<file path="config.mk">
export PLATFORM = asap7
export DESIGN_NAME = fetch_unit
export DESIGN_NICKNAME = d
export VERILOG_FILES = /design/src/rtl/fetch_unit_pkg.sv /design/src/rtl/fetch_replay_buf.sv /design/src/rtl/fetch_unit.sv
export SDC_FILE = /design/constraint.sdc
export NUM_CORES = 1
export LEC_CHECK = 0
export BUFFER_PORTS_ARGS = -buffer_cell BUFx2_ASAP7_75t_R
export CAP_MARGIN = 30
export CORE_AREA = 0.8 0.8 10.8 11
export CORNER = BC
export CTS_CLUSTER_DIAMETER = 40
export DETAILED_ROUTE_END_ITERATION = 8
export DIE_AREA = 0 0 11.6 11.8
export PLACE_DENSITY = 0.83
export SLEW_MARGIN = 20
export SYNTH_ARGS = -nofsm -noshare
export SYNTH_HDL_FRONTEND = slang
export SYNTH_SLANG_ARGS = --single-unit
</file>
<file path="constraint.sdc">
# times in ps, capacitances in fF
create_clock -name clk -period 210 [get_ports clk]
set_input_delay 0 -clock clk [delete_from_list [all_inputs] [get_ports clk]]
set_output_delay 0 -clock clk [all_outputs]
set_load 1 [all_outputs]
</file>
<file path="src/rtl/fetch_unit_pkg.sv">
// Shared definitions for the instruction-fetch stage: field slices, HALT opcode, FSM states.
package fetch_unit_pkg;
    localparam int OPC_MSB = 15;
    localparam int OPC_LSB = 13;
    localparam int OP_MSB  = 12;
    localparam int OP_LSB  = 11;

    localparam logic [2:0] OPC_HALT = 3'b111;

    localparam int PC_W_DEF = 9;
    typedef logic [PC_W_DEF-1:0] pc_t;

    typedef logic [1:0] fetch_state_t;
    localparam fetch_state_t ST_BOOT = 2'd0;
    localparam fetch_state_t ST_RUN  = 2'd1;
    localparam fetch_state_t ST_HALT = 2'd2;
endpackage

</file>
<file path="src/rtl/fetch_replay_buf.sv">
// One-entry holding register for a fetched word and its address.
// Latency: captured word visible the cycle after capture.
// Backpressure: capture is ignored while full; flush beats capture and consume.
module fetch_replay_buf #(
    parameter int DW = 16,
    parameter int AW = 9
) (
    input  logic          clk,
    input  logic          reset,
    input  logic          capture,
    input  logic          consume,
    input  logic          flush,
    input  logic [DW-1:0] cap_instr,
    input  logic [AW-1:0] cap_addr,
    output logic          buf_valid,
    output logic [DW-1:0] buf_instr,
    output logic [AW-1:0] buf_addr
);
    always_ff @(posedge clk) begin
        if (reset) begin
            buf_valid <= 1'b0;
            buf_instr <= '0;
            buf_addr  <= '0;
        end else if (flush) begin
            buf_valid <= 1'b0;
        end else if (capture && !buf_valid) begin
            buf_valid <= 1'b1;
            buf_instr <= cap_instr;
            buf_addr  <= cap_addr;
        end else if (consume) begin
            buf_valid <= 1'b0;
        end
    end
endmodule

</file>
<file path="src/rtl/fetch_unit.sv">
// Instruction fetch + IF/ID register; optional counters under FETCH_PERF_EN.
// Latency: 1-cycle synchronous memory read plus the IF/ID register; redirect target lands two edges later.
// Backpressure: stall / !pc_load hold PC and IF/ID; the in-flight word is parked in a replay buffer.
module fetch_unit
    import fetch_unit_pkg::*;
#(
    parameter int              PC_W     = 9,
    parameter int              INSTR_W  = 16,
    parameter logic [PC_W-1:0] RESET_PC = '0
) (
    input  logic               clk,
    input  logic               reset,
    output logic [PC_W-1:0]    imem_addr,
    output logic               imem_rd,
    input  logic [INSTR_W-1:0] imem_rdata,
    input  logic               stall,
    input  logic               pc_load,
    input  logic               redirect,
    input  logic [PC_W-1:0]    redirect_pc,
    output logic [INSTR_W-1:0] if_id_instr,
    output logic [2:0]         if_id_opcode,
    output logic [1:0]         if_id_op,
    output logic [PC_W-1:0]    if_id_pc,
    output logic [PC_W-1:0]    if_id_pc_next,
    output logic               if_id_valid,
`ifdef FETCH_PERF_EN
    output logic [31:0]        perf_fetched,
    output logic [31:0]        perf_stall,
`endif
    output logic               halted
);
    fetch_state_t        state;
    logic [PC_W-1:0]     pc;
    logic [PC_W-1:0]     rd_addr_q;
    logic                rd_q;
    logic                buf_valid;
    logic [INSTR_W-1:0]  buf_instr;
    logic [PC_W-1:0]     buf_addr;
    logic [INSTR_W-1:0]  word_in;
    logic [PC_W-1:0]     addr_in;
    logic                have_word;
    logic                halt_in_ifid;
    logic                incoming_halt;
    logic                hold;
    logic                rd_en;
    logic                advance;
    logic                load;
    logic                capture;
    logic                flush;

    assign hold          = stall || !pc_load;
    assign imem_addr     = redirect ? redirect_pc : pc;
    assign word_in       = buf_valid ? buf_instr : imem_rdata;
    assign addr_in       = buf_valid ? buf_addr : rd_addr_q;
    assign have_word     = buf_valid || rd_q;
    assign halt_in_ifid  = if_id_valid && (if_id_instr[OPC_MSB:OPC_LSB] == OPC_HALT);
    assign incoming_halt = have_word && (word_in[OPC_MSB:OPC_LSB] == OPC_HALT);

    always_comb begin
        rd_en   = 1'b0;
        advance = 1'b0;
        load    = 1'b0;
        capture = 1'b0;
        flush   = 1'b0;
        case (state)
            ST_BOOT: rd_en = 1'b1;
            ST_RUN: begin
                if (redirect) begin
                    rd_en = 1'b1;
                    flush = 1'b1;
                end else if (halt_in_ifid) begin
                    rd_en = 1'b0;
                end else if (hold) begin
                    capture = rd_q;
                end else begin
                    // A HALT word on its way into IF/ID stops fetching at once.
                    advance = 1'b1;
                    load    = have_word;
                    rd_en   = !incoming_halt;
                end
            end
            default: rd_en = 1'b0;
        endcase
    end

    assign imem_rd = rd_en && !reset;

    fetch_replay_buf #(.DW(INSTR_W), .AW(PC_W)) u_replay (
        .clk       (clk),
        .reset     (reset),
        .capture   (capture),
        .consume   (load && buf_valid),
        .flush     (flush),
        .cap_instr (imem_rdata),
        .cap_addr  (rd_addr_q),
        .buf_valid (buf_valid),
        .buf_instr (buf_instr),
        .buf_addr  (buf_addr)
    );

    always_ff @(posedge clk) begin
        if (reset) begin
            state       <= ST_BOOT;
            pc          <= RESET_PC;
            rd_q        <= 1'b0;
            rd_addr_q   <= '0;
            if_id_instr <= '0;
            if_id_pc    <= '0;
            if_id_valid <= 1'b0;
        end else begin
            rd_q <= rd_en;
            if (rd_en) begin
                rd_addr_q <= imem_addr;
                pc        <= imem_addr + PC_W'(1);
            end
            case (state)
                ST_BOOT: state <= ST_RUN;
                ST_RUN:  if (!redirect && halt_in_ifid) state <= ST_HALT;
                default: state <= state;
            endcase
            if (state == ST_RUN && redirect) begin
                if_id_valid <= 1'b0;
            end else if (advance) begin
                if_id_valid <= load;
                if (load) begin
                    if_id_instr <= word_in;
                    if_id_pc    <= addr_in;
                end
            end
        end
    end

    assign if_id_opcode  = if_id_instr[OPC_MSB:OPC_LSB];
    assign if_id_op      = if_id_instr[OP_MSB:OP_LSB];
    assign if_id_pc_next = if_id_pc + PC_W'(1);
    assign halted        = (state == ST_HALT);

`ifdef FETCH_PERF_EN
    always_ff @(posedge clk) begin
        if (reset) begin
            perf_fetched <= '0;
            perf_stall   <= '0;
        end else begin
            if (load && perf_fetched != '1)
                perf_fetched <= perf_fetched + 32'd1;
            if (state == ST_RUN && hold && perf_stall != '1)
                perf_stall <= perf_stall + 32'd1;
        end
    end
`endif
endmodule

</file>
== Word-level counts from Yosys, hierarchy flattened ==
Index checks and enable logic that the tools add are counted.

* Input port bits: 30
* Word-level logic and storage cells: 66
* Bits in registers: 73
* Output and inout port bits: 51

* Equality and inequality tests: 5
* Bitwise gates (word level): 2
* Reduce and logical (&&, ||, !) cells: 22
* Add/subtract/negate cells: 2
* Muxes and demuxes: 25

{| class="wikitable"
|+ Operators by type and width
! kind !! number
|-
| $mux 1 || 19
|-
| $add 9x1->9 const B || 2
|-
| $mux 9 || 2
|-
| $mux 16 || 1
|-
| $logic_and 1x1->1 || 7
|-
| $eq 3x3->1 const B || 2
|-
| $logic_not 1->1 || 5
|-
| $pmux 2 s2 || 1
|-
| $reduce_and 2->1 || 2
|-
| $reduce_bool 2->1 || 2
|-
| $reduce_or 2->1 || 2
|-
| $reduce_and 3->1 || 1
|-
| $eq 2x1->1 const B || 1
|-
| $eq 2x2->1 const B || 1
|-
| $logic_not 2->1 || 1
|-
| $logic_or 1x1->1 || 2
|-
| $mux 2 || 1
|-
| $ne 2x2->1 const B || 1
|-
| $not 1->1 || 2
|-
| $pmux 1 s2 || 1
|}

== Longest topological paths before layout ==
Gate-level depths: netlist of run 1.

* Depth in word-level cells: 9
* Mapped depth: 7
* Mapped depth without buffers: 6

== By module ==
From an unflattened synthesis of run 1, not the netlist that was laid out.

* Cells, all modules: 453
* Area total of the unflattened synthesis: 56.512 µm²

{| class="wikitable"
|+ Modules (own cells, without submodules)
! module !! instances !! area an instance (µm²) !! cells an instance !! sequential area each (µm²)
|-
| fetch_unit || 1 || 40.693 || 334 || 13.705
|-
| fetch_replay_buf || 1 || 15.819 || 119 || 7.582
|}

== Least setup slack after synthesis of run 1 ==
No wires, ideal clock.

* Path type: reg-to-reg
* From: register u_replay.buf_valid
* To: register pc[2]
* Required time: 199.9 ps
* Data arrival time: 174.5 ps
* Stages on the path, launching flop included: 8
* Setup slack: 25.4 ps
* Path buffers: 3
* Clock period less this slack: 184.6 ps
* Library setup time: 10.1 ps
* Cell sequence: DFFHQNx1 > BUFx4f > OR4x1 > OA31x2 > AO21x1 > BUFx4f > BUFx3 > OA211x2

* Cells in the longest elaborated chain, start to end: 8
* Elaborated cells on any way between the ends: 9
* Classes of those cells: eq/ne: 1; mux: 5; reduce/logical: 3

{| class="wikitable"
|+ Ends and longest elaborated chain
! item !! RTL line !! source
|-
| from (decl) || fetch_replay_buf.sv:15 || <nowiki>output logic buf_valid,</nowiki>
|-
| from (signal assigned) || fetch_replay_buf.sv:21 || <nowiki>buf_valid <= 1'b0;</nowiki>
|-
| from (signal assigned) || fetch_replay_buf.sv:25 || <nowiki>buf_valid <= 1'b0;</nowiki>
|-
| from (signal assigned) || fetch_replay_buf.sv:27 || <nowiki>buf_valid <= 1'b1;</nowiki>
|-
| $mux 16 || fetch_unit.sv:53 || <nowiki>assign word_in = buf_valid ? buf_instr : imem_rdata;</nowiki>
|-
| $eq 3x3->1 || fetch_unit.sv:57 || <nowiki>assign incoming_halt = have_word && (word_in[OPC_MSB:OPC_LSB] == OPC_HALT);</nowiki>
|-
| $logic_and 1x1->1 (*) || fetch_unit.sv:57 ||
|-
| $logic_not 1->1 (*) || fetch_unit.sv:79 || <nowiki>rd_en = !incoming_halt;</nowiki>
|-
| $mux 1 (*) || fetch_unit.sv:73 || <nowiki>end else if (hold) begin</nowiki>
|-
| $mux 1 (*) || fetch_unit.sv:71 || <nowiki>end else if (halt_in_ifid) begin</nowiki>
|-
| $mux 1 (*) || fetch_unit.sv:68 || <nowiki>if (redirect) begin</nowiki>
|-
| $pmux 1 s2 (*) || fetch_unit.sv:65 || <nowiki>case (state)</nowiki>
|-
| to (signal assigned) || fetch_unit.sv:114 || <nowiki>pc <= imem_addr + PC_W'(1);</nowiki>
|-
| to (decl) || fetch_unit.sv:33 || <nowiki>logic [PC_W-1:0] pc;</nowiki>
|}

Every way passes the cells marked *; elsewhere a longest branch is shown, timed or not.
A chain may end at the register's enable or synchronous reset.

== Final worst setup path of run 1 ==
* From: register if_id_valid
* To: register if_id_instr[10]

* Cells in the longest elaborated chain, start to end: 5
* Elaborated cells on any way between the ends: 8
* Classes of those cells: mux: 6; reduce/logical: 2

{| class="wikitable"
|+ Ends and longest elaborated chain
! item !! RTL line !! source
|-
| from (decl) || fetch_unit.sv:25 || <nowiki>output logic if_id_valid,</nowiki>
|-
| from (signal assigned) || fetch_unit.sv:124 || <nowiki>if_id_valid <= load;</nowiki>
|-
| $logic_and 1x1->1 (*) || fetch_unit.sv:56 || <nowiki>assign halt_in_ifid = if_id_valid && (if_id_instr[OPC_MSB:OPC_LSB] == OPC_HALT);</nowiki>
|-
| $mux 1 || fetch_unit.sv:71 ||
|-
| $mux 1 || fetch_unit.sv:68 ||
|-
| $mux 1 || fetch_unit.sv:65 ||
|-
| $reduce_and 3->1 (no source line) (*) || n/a ||
|-
| to (signal assigned) || fetch_unit.sv:126 || <nowiki>if_id_instr <= word_in;</nowiki>
|-
| to (decl) || fetch_unit.sv:20 || <nowiki>output logic [INSTR_W-1:0] if_id_instr,</nowiki>
|}

Marked as above.

==> summary.txt, run 1 <==
Clock tree
  – Clock Latency Late Sink: ~46 ps
  – Clock tree buffer depth: 2
  – Clock root buffer master: BUFx2
  – Reg clk slew, reported paths: 25 ps
  – Clock sink count: 73
  – TritonCTS Buffers: 9
  – H-tree depth: 3
  – TritonCTS clock tree: done

Critical path
  – CP bufs+invs: 1
  – Worst reg2reg path startpoint: if_id_valid
  – Crit-path max FO: 25
  – CP arrival: roughly 240 ps
  – Critical Path, Cell by Cell: OR4x1 -> BUFx3 -> AND5x2 -> AND2x4 -> OA211x2 -> AOI211x1
  – Critical Path End Type: flip-flop
  – Max incr delay on CP: 43 ps
  – CP Class: flip-flop to flip-flop
  – WP data required: 244 ps
  – Critical path's slowest cell: DFFHQNx1
  – Worst path top cell family by delay: simple AND/OR/NAND/NOR gates
  – Critical path origin: if_id_valid
  – Startpoint Class: flip-flop

Synth
  – Ys Warns: 1
  – Cells after Synth: 399
  – Post-synth top area share: 39.5%
  – Synth top cells by count: DFFHQNx1 (73), OA211x2 (63), NAND2x1 (58), INVx1 (46), AOI211x1 (27)
  – Dominant synthesized flop cell: DFFHQNx1
  – Mapped Nets: 429
  – Post-Syn Area: 53.8 um2
  – Synth area leader: DFFHQNx1
  – Top cells by area, synth: DFFHQNx1 (40%), OA211x2 (14%), NAND2x1 (9.4%), AOI211x1 (8.8%), INVx1 (3.7%)
  – Distinct cells, synth: 31
  – Seq/Total Area, Yosys: 39.5%
  – Count leader, synth: DFFHQNx1
  – Async SR Flop Fraction: 0%
  – Synthesized flop and latch total: 73
  – Synth Area per Inst: 0.135 um2

GRT
  – Number of global-route vias before repair: 3,952
  – Largest net degree at the start of global routing: 31
  – Total track usage: about a tenth
  – Grt ovf: 0
  – First-pass GRT wire length: around 1700 um

Power
  – Sw Ratio: around a quarter
  – Power density over cell area: 17,100 nW/um2
  – Logic pwr share: between 15 and 20%
  – Reg power frac: 49.7%
  – Peak VDD IR: 6.85 mV
  – LEAKAGE: 43.7 nW
  – Clock power frac: 33.8%
  – Pwr Total: 0.00115 W
  – Switching power: 0.000289 W
  – Internal power: 0.000862 W

Final layout
  – Post-Layout Cell Count: 614
  – Share of layout cells above drive strength 1: between 50% and 60%
  – Syn-to-layout area delta: 24.8%
  – # fillers: between 400 and 500
  – Post-Layout Inst Area: 67.2 um2
  – Nets: 566
  – Diode count: 0

STA
  – Relative slew slack: 72.4%
  – Final Hold Fails: 0
  – Slew Viols, Final: 0
  – Final setup viols: 0
  – Final Skew: 3.47 ps
  – Post-layout min period: 208 ps
  – Max Clk Rate: 4800 MHz
  – Final Cycle Share: 99.3%
  – RSZ-0062 raised after global routing: yes
  – Worst-Margin Slew: approximately 88 ps

Placed design
  – Dpl cells: 532
  – Port Buf Inserts: 80
  – Post-DP Area: 60.1 um2
  – GP Congestion: 0.543
  – Post-DP HPWL: 667 um

Route
  – M2 Wirelength: 398 um
  – DR vias: 4,119
  – DRT Pass-1 Iters: 3
  – Via/cell ratio: 6.71
  – M4 WL: 119 um
  – Routed length per instance: between 1.5 and 2 um
  – Post-Route WL: 1050 um
  – M3 WL: around 500 um
  – Final ANT Viol Nets: 0
  – Initial drt markers: 105
  – Residual DRC: 0

Min path
  – HP Class: input pin to flip-flop
  – HP Start: imem_rdata[14]

Die
  – Row cnt: 37
  – Initial Util: 53.9%
  – Die height: 11.8 um
  – Core Footprint: 99.8 um2
  – Die X-Extent: 11.6 um
  – Die Area: 137 um2
  – IO Count: 81

Run status
  – Outcome: completed

Job
  – Max cap viols: 0
==> routing by layer <==
metal	track usage (%)	vias up	share of wire [%]
M1	-	1636	-
M2	21.7	2162	38
M3	18.8	269	47
M4	3.34	52	11
M5	2.81	0	3.3
M6	0	0	0
M7	0	-	0
==> flip-flops by register name, summed over array words and instances (netlist names) <==
name	count
pc	9
u_replay.buf_valid	1
if_id_instr	16
u_replay.buf_addr	9
state	2
u_replay.buf_instr	16
rd_addr_q	9
if_id_pc	9
if_id_valid	1
rd_q	1
==> worst min-delay path, cell delays in order <==
cell     delay, ps
BUFx2           10
BUFx2           15
BUFx2           14
OA211x2         21
==> power groups by stage <==
stage	sequential, W	clock (W)	combinational [W]
floorplan	0.000591	0	0.000128
global placement	0.000593	0	0.000161
detailed placement	0.000593	0	0.000162
CTS	0.000572	0.000387	0.000188
global route	0.000574	0.000403	0.000199
finish	0.000572	0.000389	0.000190
==> timing repair <==
action / 4_1_cts / 5_1_grt
hold buffers: 50 / 0
pin swaps: 4 / 0
setup endpoints to repair: 4 / 5
endpoints found under the hold margin: 45 / 0
resized for setup: 4 / 4
setup buffers: 16 / 1
==> cell type report <==
cell class	instances	area (um2)	share of cell area, %
Sequential cell	73	21.3	31.7
Clock buffer	15	1.82	2.71
Timing Repair Buffer	159	12.3	18.3
Multi-Input combinational cell	247	27.6	41.1
Inverter	46	2.01	3.00
Tap cell	74	2.16	3.21
==> path summary, 6_finish.rpt <==
kind | end | cells past startpoint | slack, ps
min | u_replay.buf_instr[14] | 4 | 2
min reg2reg | if_id_instr[9] | 1 | 41
max reg2reg | if_id_instr[10] | 6 | 2
max | if_id_instr[10] | 6 | 2
==> logic make-up after synthesis <==
group	after synthesis	share of synthesized area, %
AO/OA/AOI/OAI	118	28.2
AND/OR/NAND/NOR	119	20.1
flip-flops	73	39.5
buffers and inverters	79	9.15
XOR/XNOR	10	2.98
==> placed cells by master (no fill, tap or decap), types with 10 or more instances in the layout <==
cell      netlist  layout
AO21x1         10      10
AOI211x1       27      27
BUFx2          22     138
BUFx3           4      28
DFFHQNx1       73      72
INVx1          46      46
NAND2x1        58      58
NOR2x1         16      16
OA211x2        63      63
OR2x2          18      18
==> per-stage QoR <==
| stage | TNS [ps] | setup slack (ps) | util (%) | hold WS, ps |
|---|---|---|---|---|
| floorplan | 0 | 25.4 | - | 11.1 |
| global placement | 0 | 23.4 | 60.2 | 24.1 |
| detailed placement | 0 | 19.6 | 60.2 | 24.3 |
| CTS | 0 | 0.814 | 67.1 | 0.356 |
| global route | -8.92 | -4.80 | 67.3 | 0.159 |
| finish | 0 | 1.53 | 67.3 | 2.33 |
(Power assumes the default switching activity.)
==> inputs of run 2 (changes only) <==
- PLACE_DENSITY: 0.83 -> unset
- PLACE_DENSITY_LB_ADDON: unset -> 0.3
==> summary.txt, run 2 (synthesized netlist as in run 1, its figures left out) <==
Clock tree
  – Clock root buffer master: BUFx2
  – Clock Latency Late Sink: 48 ps
  – TritonCTS Buffers: 9
  – Clock tree buffer depth: 2
  – H-tree depth: 3
  – TritonCTS clock tree: done
  – Reg clk slew, reported paths: 29 ps
  – Clock sink count: 73

STA
  – Final setup viols: 2
  – Relative slew slack: 70.4%
  – Final Hold Fails: 0
  – Final Skew: between 4 and 5 ps
  – RSZ-0062 raised after global routing: yes
  – Final Cycle Share: 102%
  – Final setup margin: -5.11 ps
  – Max Clk Rate: 4650 MHz
  – Post-layout min period: between 200 and 250 ps
  – Slew Viols, Final: 0
  – Worst-Margin Slew: ~95 ps

GRT
  – First-pass GRT wire length: 1720 um
  – Number of global-route vias before repair: 3,903
  – Grt ovf: 0
  – Largest net degree at the start of global routing: 31
  – Total track usage: 9.45%

Power
  – LEAKAGE: roughly 44 nW
  – Power density over cell area: approximately 17,000 nW/um2
  – Peak VDD IR: about 6.7 mV

Min path
  – HP Class: input pin to flip-flop
  – Hold Path Cell Cnt: 4
  – HP Start: redirect_pc[8]

Critical path
  – Critical Path End Type: primary output
  – Reg2reg path depth: 8
  – Critical path origin: if_id_pc[2]
  – Worst reg2reg path startpoint: u_replay.buf_valid
  – WP data required: roughly 210 ps
  – CP arrival: approximately 220 ps
  – CP Class: flip-flop to primary output
  – Crit-path max FO: 3
  – Startpoint Class: flip-flop

Route
  – Via/cell ratio: around 6.5
  – Residual DRC: 0
  – Initial drt markers: 137
  – Routed length per instance: 1.66 um
  – Final ANT Viol Nets: 0
  – DR vias: 4,015
  – DRT Pass-1 Iters: 4
  – Post-Route WL: 1020 um

Die
  – IO Count: 81
  – Die X-Extent: 11.6 um
  – Row cnt: 37
  – Die Area: 137 um2
  – Core Footprint: approximately 100 um2
  – Die height: between 10 and 15 um
  – Initial Util: 53.9%

Placed design
  – Post-DP HPWL: 670 um
  – Port Buf Inserts: 80
  – GP Congestion: between 0.5 and 0.6
  – Placement Setup Slack: 9.15 ps
  – Post-DP Area: 60.2 um2

Final layout
  – # fillers: 519
  – Largest registers: if_id_instr x16, u_replay.buf_instr x16
  – Diode count: 0
  – Share of layout cells above drive strength 1: 53.1%
  – Commonest non-fill, non-tap cells in the layout: BUFx2 (139), DFFHQNx1 (72), OA211x2 (63)
  – Syn-to-layout area delta: 25.8%
  – Combined flip-flop and latch cell area: 21.3 um2
  – Commonest non-fill, non-tap cell in the layout: BUFx2
  – Post-Layout Inst Area: 67.7 um2
  – Nets: 569
  – Footprint of the multi-input gates: approximately 28 um2

Job
  – Max cap viols: 0

Run status
  – Outcome: finished with violations
  – Failing checks: setup timing
==> run 2: final timing paths <==
path / to / slack, ps
min reg2reg: if_id_instr[12] / 41
max: if_id_pc_next[8] / -5
max reg2reg: u_replay.buf_instr[1] / 5
min: pc[8] / 2
==> run 2: power breakdown <==
group	leakage (nW)	switching [W]	internal [W]
registers	12.0	0.0000187	0.000554
clock network	1.65	0.000193	0.000223
logic	30.4	0.0000879	0.000103
total	44.0	0.000300	0.000879
==> run 2: repair_timing <==
| item | CTS | global route |
|---|---|---|
| resized for setup | 6 | 8 |
| pin swaps | 5 | 4 |
| hold buffers | 54 | 0 |
| endpoints found under the setup margin | 4 | 14 |
| endpoints found under the hold margin | 46 | 0 |
| setup buffers | 13 | 2 |
==> run 2: layer usage <==
layer	vias up	wire, um	global-route usage (%)
M1	1643	-	-
M2	2109	414	21.5
M3	211	483	18.5
M4	52	91	3.23
M5	0	35	3.08
M6	0	0	0
M7	-	0	0
==> run 2: worst max-delay path, stage by stage (launching register included) <==
cell      delay, ps
DFFHQNx1         42
OR3x2            27
OR3x1            22
OR3x1            27
NOR2x1           11
XNOR2x2          26
BUFx3            12
==> run 2: area by class of cell <==
type	instances	share of cell area (%)
multi-input combinational	247	41.0
sequential	73	31.4
timing repair buffer	162	18.5
tap	74	3.19
inverter	46	2.97
clock buffer	15	2.82
clock inverter	1	0.151
==> run 2: metrics by stage <==
step | setup TNS (ps) | util (%) | total power [W] | hold WS (ps) | std cells
floorplan | 0 | - | 0.000719 | 11.1 | 399
global placement | 0 | 60.4 | 0.000756 | 24.2 | 534
detailed placement | 0 | 60.4 | 0.000757 | 24.2 | 534
CTS | -7.37 | 67.6 | 0.00118 | 1.58 | 617
global route | -29.7 | 67.9 | 0.00121 | 0.132 | 618
finish | -8.30 | 67.9 | 0.00118 | 2.39 | 618
